**src/rtl/dmem_arbiter.sv**
```systemverilog
// rtl/dmem_arbiter.sv - two-requester data memory arbiter with lock and round-robin
//
// Purpose: arbitrates a CPU (requester 0) and a debug/DMA port (requester 1)
// onto a synchronous data memory with separate read and write address ports.
// A requester can take ownership with lockn. Ownership ends after at most 16
// consecutive grants. Ties in IDLE go to the round-robin pointer rr.
//
// Ports:
//   clk, rst_n                     clock, asynchronous active-low reset
//   reqN, weN, addrN, wdataN       request fields, held stable until gntN
//   lockN                          keep ownership after the current access
//   gntN                           access accepted this cycle (combinational)
//   rvalidN, rdataN                read data, one cycle after a granted read
//   mem_wen/waddr/wdata/raddr      memory control for the same cycle
//   mem_rdata                      memory read data, one edge after mem_raddr
module dmem_arbiter #(
    parameter int AW = 8,
    parameter int DW = 8
) (
    input  logic          clk,
    input  logic          rst_n,
    input  logic          req0,
    input  logic          req1,
    input  logic          we0,
    input  logic          we1,
    input  logic [AW-1:0] addr0,
    input  logic [AW-1:0] addr1,
    input  logic [DW-1:0] wdata0,
    input  logic [DW-1:0] wdata1,
    input  logic          lock0,
    input  logic          lock1,
    output logic          gnt0,
    output logic          gnt1,
    output logic          rvalid0,
    output logic          rvalid1,
    output logic [DW-1:0] rdata0,
    output logic [DW-1:0] rdata1,
    output logic          mem_wen,
    output logic [AW-1:0] mem_waddr,
    output logic [DW-1:0] mem_wdata,
    output logic [AW-1:0] mem_raddr,
    input  logic [DW-1:0] mem_rdata
);

    typedef enum logic [1:0] {
        IDLE = 2'd0,
        OWN0 = 2'd1,
        OWN1 = 2'd2
    } state_t;

    // The 16th grant of an ownership is taken when the counter still reads 15
    localparam logic [4:0] BURST_LAST = 5'd15;

    state_t        state_q, state_d;
    logic          rr_q, rr_d;
    logic [4:0]    burst_q, burst_d;
    logic          rv0_q, rv0_d;
    logic          rv1_q, rv1_d;
    logic [AW-1:0] waddr_q;
    logic [AW-1:0] raddr_q;
    logic [DW-1:0] wdata_q;

    logic          granted;
    logic          gsel;
    logic          g_we;
    logic          g_lock;
    logic [AW-1:0] g_addr;
    logic [DW-1:0] g_wdata;
    logic          own_lock;

    // Grant decode. Gating with rst_n keeps both grants low during reset.
    // This also keeps the memory strobes at their reset values while reset is low.
    always_comb begin
        gnt0 = 1'b0;
        gnt1 = 1'b0;
        if (rst_n) begin
            case (state_q)
                IDLE: begin
                    if (req0 && (!req1 || !rr_q)) begin
                        gnt0 = 1'b1;
                    end else if (req1) begin
                        gnt1 = 1'b1;
                    end
                end
                OWN0:    gnt0 = req0;
                OWN1:    gnt1 = req1;
                default: ;
            endcase
        end
    end

    assign granted = gnt0 | gnt1;
    assign gsel    = gnt1;
    assign g_we    = gsel ? we1    : we0;
    assign g_lock  = gsel ? lock1  : lock0;
    assign g_addr  = gsel ? addr1  : addr0;
    assign g_wdata = gsel ? wdata1 : wdata0;

    // Memory addresses and data track the granted access.
    // They hold the last value otherwise.
    assign mem_wen   = granted & g_we;
    assign mem_waddr = mem_wen ? g_addr  : waddr_q;
    assign mem_wdata = mem_wen ? g_wdata : wdata_q;
    assign mem_raddr = (granted && !g_we) ? g_addr : raddr_q;

    assign rv0_d   = gnt0 & ~we0;
    assign rv1_d   = gnt1 & ~we1;
    assign rvalid0 = rv0_q;
    assign rvalid1 = rv1_q;
    assign rdata0  = rv0_q ? mem_rdata : '0;
    assign rdata1  = rv1_q ? mem_rdata : '0;

    assign own_lock = (state_q == OWN1) ? lock1 : lock0;

    always_comb begin
        state_d = state_q;
        rr_d    = rr_q;
        burst_d = burst_q;
        if (granted) begin
            burst_d = burst_q + 5'd1;
            if (g_lock && (burst_q != BURST_LAST)) begin
                state_d = gsel ? OWN1 : OWN0;
            end else begin
                state_d = IDLE;
                rr_d    = ~gsel;
            end
        end else if (state_q != IDLE) begin
            // The owner may pause (reqn=0) without losing ownership while locked
            if (!own_lock) begin
                state_d = IDLE;
                rr_d    = (state_q == OWN0);
            end
        end
        if (state_d == IDLE) begin
            burst_d = '0;
        end
    end

    always_ff @(posedge clk or negedge rst_n) begin
        if (!rst_n) begin
            state_q <= IDLE;
            rr_q    <= 1'b0;
            burst_q <= '0;
            rv0_q   <= 1'b0;
            rv1_q   <= 1'b0;
            waddr_q <= '0;
            raddr_q <= '0;
            wdata_q <= '0;
        end else begin
            state_q <= state_d;
            rr_q    <= rr_d;
            burst_q <= burst_d;
            rv0_q   <= rv0_d;
            rv1_q   <= rv1_d;
            waddr_q <= mem_waddr;
            raddr_q <= mem_raddr;
            wdata_q <= mem_wdata;
        end
    end

endmodule

```
**config.mk**
```make
export PLATFORM = ihp-sg13g2
export DESIGN_NAME = dmem_arbiter
export DESIGN_NICKNAME = d
export VERILOG_FILES = /design/src/rtl/dmem_arbiter.sv
export SDC_FILE = /design/constraint.sdc
export NUM_CORES = 1
export LEC_CHECK = 0
export ABC_AREA = 1
export BUFFER_PORTS_ARGS = -buffer_cell sg13g2_buf_2
export CAP_MARGIN = 20
export CORE_UTILIZATION = 48
export CTS_CLUSTER_SIZE = 4
export DETAILED_ROUTE_END_ITERATION = 8
export PLACE_DENSITY = 0.93
export SETUP_SLACK_MARGIN = 0.02
export SLEW_MARGIN = 20
export SYNTH_ARGS = -nofsm -noshare
export SYNTH_HDL_FRONTEND = slang
export SYNTH_SLANG_ARGS = --single-unit
```
**constraint.sdc**
```tcl
create_clock -name clk -period 2.95 [get_ports clk]
set_input_delay 0.885 -clock clk [delete_from_list [all_inputs] [get_ports clk]]
set_output_delay 0.885 -clock clk [all_outputs]
set_load 0.05 [all_outputs]
```
# Word-level counts from Yosys, hierarchy flattened
# Cells that the tools add are included.
op_classes:
  addsub: 1
  n_reduce_logical: 13
  mux: 28
  bitwise_logic: 7
  n_eq_ne: 5
ops:
  columns: ["cell", "count"]
  rows:
  - ["$mux 8", 7]
  - ["$mux 1", 12]
  - ["$mux 2", 5]
  - ["$mux 5", 2]
  - ["$reduce_bool 2->1", 3]
  - ["$add 5x1->5 const B", 1]
  - ["$ne 5x4->1 const B", 1]
  - ["$logic_not 2->1", 2]
  - ["$ne 2x2->1 const B", 2]
  - ["$pmux 1 s2", 2]
  - ["$and 1x1->1", 3]
  - ["$logic_and 1x1->1", 3]
  - ["$logic_not 1->1", 3]
  - ["$not 1->1", 3]
  - ["$reduce_and 3->1", 1]
  - ["$eq 2x1->1 const B", 1]
  - ["$eq 2x2->1 const B", 1]
  - ["$logic_or 1x1->1", 1]
  - ["$or 1x1->1", 1]
word_totals:
  elab_cells: 62
  register_bits: 34
  out_inout_bits: 45

# Depth between registers and ports, before layout
# Gate-level depths: netlist of run 1.
depth:
  depth_word: 12
  ltp_mapped: 10
  depth_no_buf: 9

# Worst setup path after synthesis of run 1
# No wires, ideal clock.
synth_path:
  path_type: "input to output"
  from: "input req1"
  to: "output mem_wdata[6]"
  path_buffers: 2
  cell_stages: 8
  required_time_ns: 2.065
  t_arrival_ns: 2.075
  path_slack_ns: -0.010
  cell_sequence: "nand3_1 -> nor2_2 -> buf_8 -> nor2_2 -> nor3_2 -> buf_8 -> nor2_1 -> a21oi_1"
synth_between:
  elab_chain_len: 9
  elab_cells_between_ends: 15
  classes_between: "mux: 10; bitwise: 2; reduce/logical: 3"
synth_lines:
  columns: ["element", "line_no", "text"]
  rows:
  - ["start, declared", "23", "input logic req1,"]
  - ["$logic_not 1->1", "79", "if (req0 && (!req1 || !rr_q)) begin"]
  - ["$logic_or 1x1->1", "79", null]
  - ["$logic_and 1x1->1", "79", null]
  - ["$mux 1", "79", null]
  - ["$pmux 1 s2", "77", "case (state_q)"]
  - ["$mux 1", "76", "if (rst_n) begin"]
  - ["$or 1x1->1 / $mux 1 (equally long branches)", "92, 94", null]
  - ["$and 1x1->1 (*)", "101", "assign mem_wen = granted & g_we;"]
  - ["named net mem_wen", "38", "output logic mem_wen,"]
  - ["$mux 8 (*)", "103", "assign mem_wdata = mem_wen ? g_wdata : wdata_q;"]
  - ["end, declared", "40", "output logic [DW-1:0] mem_wdata,"]
# The timed path passes the listed nets; every way through them passes the cells marked *.

# Worst setup path in the final report of run 1
layout_path:
  from: "input rst_n"
  to: "output mem_waddr[0]"
layout_between:
  elab_chain_len: 4
  elab_cells_between_ends: 7
  classes_between: "mux: 5; bitwise: 2"
layout_lines:
  columns: ["element", "line_no", "text"]
  rows:
  - ["start, declared", "21", "input logic rst_n,"]
  - ["$mux 1", "76", null]
  - ["$or 1x1->1 / $mux 1 (equally long branches)", "92, 94", null]
  - ["$and 1x1->1", "101", null]
  - ["$mux 8 (*)", "102", "assign mem_waddr = mem_wen ? g_addr : waddr_q;"]
  - ["end, declared", "39", "output logic [AW-1:0] mem_waddr,"]
# Mark *: on every way between the ends. The rest lies on a longest branch, timed or not.

==> results of run 1 <==
[critical path, delay by kind of cell]
kind                   cells  cell delay, ns
multiplexers               2            0.37
AND/OR/NAND/NOR            2            0.23
buffers and inverters      4            0.49
[Yosys cell counts]
master / instances / area [um^2]
mux2_1: 16 / 290
nor2b_1: 10 / 90.7
dfrbpq_1: 34 / 1670
a21oi_1: 16 / 145
nor2_2: 3 / 32.7
nor3_1: 2 / 18.1
buf_8: 3 / 70.8
inv_4: 1 / 10.9
nor2_1: 18 / 131
nand3_1: 5 / 45.4
nand2b_1: 8 / 72.6
inv_2: 1 / 7.26
buf_1: 2 / 14.5
and3_1: 1 / 12.7
xor2_1: 1 / 14.5
nand2_2: 1 / 10.9
buf_2: 1 / 9.07
o21ai_1: 18 / 163
nand2_1: 33 / 240
inv_1: 31 / 169
xnor2_1: 1 / 14.5
nor3_2: 1 / 16.3
[worst max path at each step]
stage,startpoint,endpoint
6_report,rst_n,mem_waddr[0]
5_1_grt,rst_n,mem_wdata[6]
4_1_cts,rst_n,mem_waddr[0]
3_5_place_dp,rst_n,mem_raddr[7]
3_3_place_gp,rst_n,mem_waddr[0]
2_1_floorplan,req1,mem_waddr[4]
[state kept, by name (all words and copies together) (netlist names)]
register	cells
wdata_q	8
rvalid1	1
rvalid0	1
rr_q	1
burst_q	5
state_q	2
raddr_q	8
waddr_q	8
[routing by layer]
layer   share of wire (%)  vias to the layer above
Metal4               0.96                        0
Metal2                 57                      731
Metal1                  -                      922
Metal5                  0                        -
Metal3                 42                       16
[cell families (layout without fill, tap and decap cells)]
family	count (synthesis)	after routing
AOI/OAI and AO/OA	34	34
xor gates and xnor gates	2	2
buffers and inverters	39	162
DFF	34	34
muxes	16	16
and+or+nand+nor	82	82
[report_power, final]
part           switching (mW)  internal [mW]  total (mW)
Clock                   0.113          0.118       0.231
Sequential             0.0261          0.776       0.802
Combinational           0.343          0.171       0.514
[timing repair]
action,CTS,global route
endpoints found under the setup margin,0,19
resized for setup,0,11
endpoints found under the hold margin,0,0
[layout make-up]
| cell class | count | area (um^2) |
|---|---|---|
| fillers | 326 | 2050 |
| inverters | 33 | 187 |
| flip-flops and latches | 34 | 1670 |
| repair buffers | 114 | 1060 |
| clock inverters | 6 | 32.7 |
| clock buffers | 9 | 131 |
| multi-input cells | 134 | 1350 |
[per-stage QoR]
step	setup WS (ns)	total power, mW	hold slack (ns)	std cells
floorplan	0.110	1.16	0.279	207
global placement	0.106	1.30	0.294	315
detailed placement	0.0747	1.31	0.302	315
CTS	0.0330	1.54	0.312	330
global route	0.0280	1.61	0.328	330
finish	0.0925	1.55	0.307	330
==> results.json, run 1 <==
{
  "power_density_nw_per_um2": 349,
  "synth_comb_area_leader": "simple AND/OR/NAND/NOR gates",
  "min_to": "raddr_q[6]$_DFF_PN0_",
  "setup_violations": 0,
  "rsz0062_at_grt": "false",
  "ys_seq_elements": 34,
  "final_common_cell": "buf_2",
  "grt_max_degree": 9,
  "dr.pass1.iters": 4,
  "antenna_found_initial": 0,
  "gp_congestion": 0.527,
  "worst_ep_required_time_ns": 2.07,
  "final_cell_mix": "buf_2, inv_1, dfrbpq_1",
  "route.detailed.drc": 0,
  "clk_pin_slew_ns": 0.04,
  "r2r_start": "state_q[0]$_DFF_PN0_",
  "grt_pass1_vias": 1748,
  "cp.arrival_ns": 1.97,
  "worst_setup_path_start_kind": "primary input",
  "boundaryPins": 93,
  "wl_metal2_um": 4130,
  "leakage_nw": 157,
  "coreArea_um2": 6480,
  "grtUsageTotal_pct": 7.31,
  "period_share_pct": 96.9,
  "syn_nets": 255,
  "io_buffers": 92,
  "final_area_um2": 4430,
  "synthSimpleGateAreaFrac_pct": 20.6,
  "routed_wl_um": 7280,
  "metal2_usage_pct": 19.4,
  "crit_type": "primary input to primary output",
  "skew_ns": 0.00630,
  "die-width_um": 117,
  "grtUsagemetal4_pct": 0,
  "grt_pass1_wl_um": 10900,
  "slowest_stage": "mux2_1",
  "ctsLongestPathBuffers": 2,
  "grt_overflow": 0,
  "regToRegSetupSlack_ns": 1.71,
  "drt-wirelength-per-cell_um": 22.1,
  "initial_core_util_pct": 50.1,
  "cts_root_buffer": "buf_4",
  "ant_nets": 0,
  "hold_start": "raddr_q[6]$_DFF_PN0_",
  "clkSinkCount": 34,
  "grtUsagemetal3_pct": 11.0,
  "synthXorXnorAreaFrac_pct": 0.895,
  "cts_buffers": 9,
  "ys_types": 22,
  "synthCells": 207,
  "hpwlAfterDp_um": 5930,
  "die_y_um": 117,
  "hold_path_class": "register to register",
  "maxCapViolCount": 0,
  "slowest_delay_ns": 0.21,
  "clock_latency_ns": 0.22,
  "status": "finished clean",
  "layout.nets": 374,
  "syn_area_um2": 3240,
  "drv_fanout": 0,
  "fin_util_pct": 68.3,
  "die_area_um2": 13700,
  "synth_compound_gate_area_share_pct": 9.51,
  "worstHoldPathCells": 2,
  "metal3RoutedLength_um": 3080,
  "tritoncts": "built",
  "ir_worst_vdd_v": 0.00239,
  "worstReg2RegEnd": "waddr_q[0]$_DFF_PN0_",
  "slew_violations": 0,
  "via_per_inst": 5.06,
  "diodes": 0,
  "nWellTaps": 0,
  "hold_viol_final": 0,
  "holdBufCountCts": 0,
  "place_area_um2": 4210,
  "crit_chain": "buf_2 > nand3_1 > nor2_2 > buf_4 > buf_4 > mux2_1 > mux2_1 > buf_2",
  "yosysSeqAreaShare_pct": 51.3,
  "reg2regPathDepth": 7,
  "endpoint_kind": "primary output",
  "wl_metal4_um": 70,
  "fmax_mhz": 350,
  "period_minus_slack_ns": 2.86,
  "vias": 1669,
  "avgSynthCellArea_um2": 15.7,
  "layout-drive-gt1-share_pct": 37.6,
  "yosysWarnings": 1,
  "path_max_fanout": 7,
  "htreeDepth": 3,
  "drt_iter0_drc": 58,
  "setup_tns_ns": 0,
  "cts_setup_buffers": 0,
  "synthToLayoutAreaGrowth_pct": 36.4,
  "busiest_layer": "Metal2",
  "slew_headroom_pct": 91.5,
  "synth_mux_area_share_pct": 8.95,
  "rows": 21,
  "worstMarginPinSlew_ns": 0.212
}
Note: power is estimated with default switching activity, not from simulation.
==> inputs of run 2 (changes only) <==
- PLACE_DENSITY: 0.93 -> 0.81
==> run 2 against run 1 <==
Hold slack barely moved. Non-clock buffer count did not move. Clock power fell by 3%. Combinational power fell by 1%. Critical path type unchanged. Largest power group unchanged.
==> results.json, run 2 (same netlist as run 1, synthesis figures left out) <==
{
  "die_y_um": 117,
  "hold_path_class": "register to register",
  "setup_violations": 0,
  "power_frac_seq_pct": 52.2,
  "fin_util_pct": 68.0,
  "htreeDepth": 3,
  "diodes": 0,
  "crit_path_end": "mem_wdata[7]",
  "fmax_mhz": 353,
  "grt_pass1_vias": 1707,
  "endpoint_kind": "primary output",
  "swShare_pct": 30.9,
  "layout-drive-gt1-share_pct": 38.2,
  "stdcell_count": 330,
  "grt_pass1_wl_um": 11200,
  "cp.arrival_ns": 1.94,
  "slowest_delay_ns": 0.16,
  "slew_violations": 0,
  "die_area_um2": 13700,
  "cts_setup_buffers": 0,
  "ir_worst_vdd_v": 0.00329,
  "slowest_stage": "buf_2",
  "ant_nets": 0,
  "power_density_nw_per_um2": 348,
  "rsz0062_at_grt": "false",
  "r2r_start": "state_q[0]$_DFF_PN0_",
  "grtUsageTotal_pct": 7.48,
  "cts_root_buffer": "buf_4",
  "drt_iter0_drc": 87,
  "setup_tns_ns": 0,
  "grt_max_degree": 9,
  "clkSinkCount": 34,
  "regToRegSetupSlack_ns": 1.73,
  "hold_viol_final": 0,
  "nWellTaps": 0,
  "p_int_mw": 1.06,
  "worstMarginPinSlew_ns": 0.228,
  "cts_buffers": 9,
  "boundaryPins": 93,
  "rows": 21,
  "synthToLayoutAreaGrowth_pct": 35.9,
  "worstSetupStartpoint": "req0",
  "p_switching_mw": 0.475,
  "dr.pass1.iters": 4,
  "io_buffers": 92,
  "via_per_inst": 5.10,
  "clk_pin_slew_ns": 0.04,
  "grt_overflow": 0,
  "hpwlAfterDp_um": 6040,
  "gp_congestion": 0.525,
  "final_common_cell": "buf_2",
  "skew_ns": 0.00250,
  "initial_core_util_pct": 50.1,
  "status": "finished clean",
  "vias": 1683,
  "period_minus_slack_ns": 2.83,
  "layout.nets": 374,
  "drv_fanout": 0,
  "crit_chain": "buf_2 > inv_1 > nor3_2 > nor2_2 > inv_1 > nor2_2 > nor3_2 > buf_8 > buf_2 > nor2_1 > a21oi_2 > buf_2",
  "leakage_nw": 155,
  "final_cell_mix": "buf_2, inv_1, dfrbpq_1",
  "reg2regPathDepth": 10,
  "holdBufCountCts": 0,
  "route.detailed.drc": 0,
  "tritoncts": "built",
  "drt-wirelength-per-cell_um": 22.2,
  "pwr-share-comb_pct": 33.2,
  "die-width_um": 117,
  "worstReg2RegEnd": "burst_q[0]$_DFFE_PN0P_",
  "slew_headroom_pct": 90.9,
  "p_clk_share_pct": 14.6,
  "coreArea_um2": 6480,
  "top_regs": "raddr_q x8, waddr_q x8, wdata_q x8",
  "maxCapViolCount": 0,
  "worst_ep_required_time_ns": 2.07,
  "path_max_fanout": 7,
  "ctsLongestPathBuffers": 2,
  "antenna_found_initial": 0,
  "crit_path_frequent_cell": "buf_2",
  "worst_setup_path_start_kind": "primary input",
  "period_share_pct": 95.9,
  "clock_latency_ns": 0.22,
  "crit_type": "primary input to primary output",
  "routed_wl_um": 7340,
  "dp_cells": 315
}
## run 2: cell types whose count changed in the layout (fill, tap and decap cells not counted)
cell | previous run | this run
buf_4 | 16 | 12
buf_2 | 90 | 96
buf_1 | 16 | 14
## run 2: per-stage QoR
step / total power, mW / hold slack [ns] / instance area (um^2) / setup WS (ns)
2_1_floorplan: 1.16 / 0.279 / 3290 / 0.110
3_3_place_gp: 1.30 / 0.295 / 4210 / 0.129
3_5_place_dp: 1.31 / 0.297 / 4210 / 0.0638
4_1_cts: 1.54 / 0.310 / 4380 / 0.0553
5_1_grt: 1.60 / 0.325 / 4410 / 0.0201
6_report: 1.54 / 0.307 / 4410 / 0.121
## run 2: routing by layer
metal	up-vias	GRT usage (%)	wire, um
Metal4	0	0	135
Metal5	-	0	0
Metal3	25	10.8	2940
Metal2	734	20.4	4260
Metal1	924	-	-
## run 2: final cells by class
cell class / instances / area (um^2)
Clock buffer: 9 / 131
Fill cell: 338 / 2070
Inverter: 33 / 187
Timing Repair Buffer: 114 / 1040
Clock inverter: 6 / 32.7
Sequential cell: 34 / 1670
Multi-Input combinational cell: 134 / 1350
## run 2: worst max-delay path, delay by kind of cell
kind                   cells  cell delay [ns]
and+or+nand+nor            5             0.43
AOI/OAI and AO/OA          1             0.07
buffers and inverters      6             0.56
## run 2: worst min path at each step
stage,depth (start not counted),endpoint,slack (ns),start
finish,2,raddr_q[7]$_DFF_PN0_,0.31,raddr_q[7]$_DFF_PN0_
global route,2,wdata_q[5]$_DFF_PN0_,0.33,wdata_q[5]$_DFF_PN0_
CTS,2,raddr_q[7]$_DFF_PN0_,0.31,raddr_q[7]$_DFF_PN0_
detailed placement,2,raddr_q[7]$_DFF_PN0_,0.30,raddr_q[7]$_DFF_PN0_
global placement,2,raddr_q[0]$_DFF_PN0_,0.29,raddr_q[0]$_DFF_PN0_
floorplan,2,rr_q$_DFFE_PN0P_,0.28,rr_q$_DFFE_PN0P_
## run 2: power groups by stage
stage	sequential [mW]	combinational, mW	clock (mW)
2_1_floorplan	0.805	0.351	0
3_3_place_gp	0.805	0.499	0
3_5_place_dp	0.808	0.505	0
4_1_cts	0.801	0.508	0.231
5_1_grt	0.807	0.545	0.251
6_report	0.801	0.509	0.225
## run 2: repair_timing
| action | 4_1_cts | 5_1_grt |
|---|---|---|
| setup endpoints to repair | 0 | 19 |
| resized for setup | 0 | 8 |
| hold endpoints to repair | 0 | 0 |
==> inputs of run 3 (changes only) <==
--- a/constraint.sdc
+++ b/constraint.sdc
@@ -3,2 +3,2 @@
 set_output_delay 0.885 -clock clk [all_outputs]
-set_load 0.05 [all_outputs]
+set_load 0.02 [all_outputs]
==> run 3 against run 2 <==
Utilization decreased by 0.98 points. Sequential share of layout area increased by 0.55 points. Non-clock buffer count decreased by 2. Final cell count decreased by 0.61%. Wire length decreased by 7.2%. Register-to-register slack got worse by 0.04 ns. Via count decreased by 3.3%. Clock skew increased by 0.0027 ns. Global-route usage decreased by 0.47 points. Count of clock-buffer cells in the layout unchanged. Total power decreased by 9.5%. Critical path type unchanged.
==> results.json, run 3 (same netlist as run 1, synthesis figures left out) <==
{
  "vias": 1627,
  "antenna_found_initial": 0,
  "htreeDepth": 3,
  "coreArea_um2": 6480,
  "ir_worst_vdd_v": 0.00180,
  "route.detailed.drc": 0,
  "period_share_pct": 96.2,
  "grt_pass1_wl_um": 10700,
  "fillers": 351,
  "die_area_um2": 13700,
  "slew_headroom_pct": 91.1,
  "worstMarginPinSlew_ns": 0.222,
  "setup_violations": 0,
  "rsz0062_at_grt": "true",
  "status": "finished clean",
  "hpwlAfterDp_um": 5700,
  "boundaryPins": 93,
  "gp_congestion": 0.552,
  "diodes": 0,
  "layout_setup_ws_ns": 0.113,
  "tritoncts": "built",
  "leakage_nw": 156,
  "initial_core_util_pct": 50.1,
  "period_minus_slack_ns": 2.84,
  "layout-drive-gt1-share_pct": 35.7,
  "setup_tns_ns": 0,
  "clk_pin_slew_ns": 0.04,
  "skew_ns": 0.00518,
  "routed_wl_um": 6810,
  "crit_type": "primary input to primary output",
  "multi_input_area_um2": 1310,
  "ctsLongestPathBuffers": 2,
  "clkSinkCount": 34,
  "final_cell_mix": "buf_2, inv_1, dfrbpq_1",
  "layout.nets": 372,
  "ff_latch_area_um2": 1670,
  "ant_nets": 0,
  "io_buffers": 92,
  "clock_latency_ns": 0.21,
  "grtUsageTotal_pct": 7.01,
  "die_y_um": 117,
  "drv_fanout": 0,
  "nWellTaps": 0,
  "synthToLayoutAreaGrowth_pct": 33.9,
  "grt_pass1_vias": 1733,
  "fmax_mhz": 353,
  "hold_viol_final": 0,
  "cts_buffers": 9,
  "maxCapViolCount": 0,
  "hold_path_class": "register to register",
  "drt_iter0_drc": 88,
  "whs_ns": 0.309,
  "cts_root_buffer": "buf_4",
  "place_ws_ns": 0.0595,
  "holdBufCountCts": 0,
  "grt_max_degree": 9,
  "slew_violations": 0,
  "die-width_um": 117,
  "cp.arrival_ns": 1.95,
  "worst_ep_required_time_ns": 2.07,
  "via_per_inst": 4.96,
  "rows": 21,
  "dr.pass1.iters": 4,
  "final_common_cell": "buf_2",
  "worst_setup_path_start_kind": "primary input",
  "drt-wirelength-per-cell_um": 20.8,
  "path_max_fanout": 8,
  "endpoint_kind": "primary output",
  "top_regs": "raddr_q x8, waddr_q x8, wdata_q x8",
  "power_density_nw_per_um2": 320,
  "grt_overflow": 0
}
-- run 3: cell types whose count changed in the layout (fill, tap and decap cells not counted) --
cell / change
buf_4: -1
nor2_2: -1
buf_1: -1
a21oi_2: -7
a21oi_1: +7
nor2_1: +1
-- run 3: per-stage QoR --
stage                     util (%)  instance area, um^2  instances  power [mW]
after floorplan                  -                 3240        207        1.02
after CTS                     66.8                 4320        328        1.40
after detailed placement      64.2                 4160        313        1.17
after global routing          67.1                 4340        328        1.46
after global placement        64.2                 4160        313        1.16
final                         67.1                 4340        328        1.39
-- run 3: repair_timing --
item | in CTS | in global routing
gates resized for setup | 0 | 6
setup endpoints to repair | 0 | 16
setup buffers | 0 | 0
-- run 3: routing by layer --
metal | up-vias | part of all wire, % | wire length, um | GRT usage, %
Metal1 | 915 | - | - | -
Metal2 | 695 | 51 | 3480 | 16.7
Metal3 | 17 | 48 | 3250 | 11.9
Metal4 | 0 | 1.1 | 75 | 0
Metal5 | - | 0 | 0 | 0
-- run 3: layout make-up --
| cell class | count | share of cell area, % |
|---|---|---|
| Inverter | 33 | 4.30 |
| Timing Repair Buffer | 112 | 23.4 |
| Clock buffer | 9 | 3.01 |
| Clock inverter | 6 | 0.752 |
| Multi-Input combinational cell | 134 | 30.2 |
| Sequential cell | 34 | 38.3 |
-- run 3: worst paths after layout --
check | startpoint | to | slack [ns] | depth (start not counted)
max | rst_n | mem_wdata[5] | 0.11 | 11
min | raddr_q[5]$_DFF_PN0_ | raddr_q[5]$_DFF_PN0_ | 0.31 | 2
min in group asynchronous | rst_n | state_q[0]$_DFF_PN0_ | 0.88 | 1
max in group asynchronous | rst_n | raddr_q[5]$_DFF_PN0_ | 1.58 | 3
min reg2reg | raddr_q[5]$_DFF_PN0_ | raddr_q[5]$_DFF_PN0_ | 0.31 | 2
max reg2reg | state_q[0]$_DFF_PN0_ | burst_q[1]$_DFFE_PN0P_ | 1.69 | 10
-- run 3: report_power, final --
part	internal (mW)	switching [mW]
logic	0.156	0.206
clock network	0.118	0.110
registers	0.776	0.0237
total	1.05	0.339
-- run 3: worst max-delay path: stages --
cell	delay (ns)
buf_2	0.09
nand3_1	0.12
buf_2	0.12
nand2_2	0.04
inv_2	0.06
nor3_2	0.13
buf_8	0.12
buf_1	0.12
nor2_1	0.05
a21oi_1	0.09
buf_2	0.12
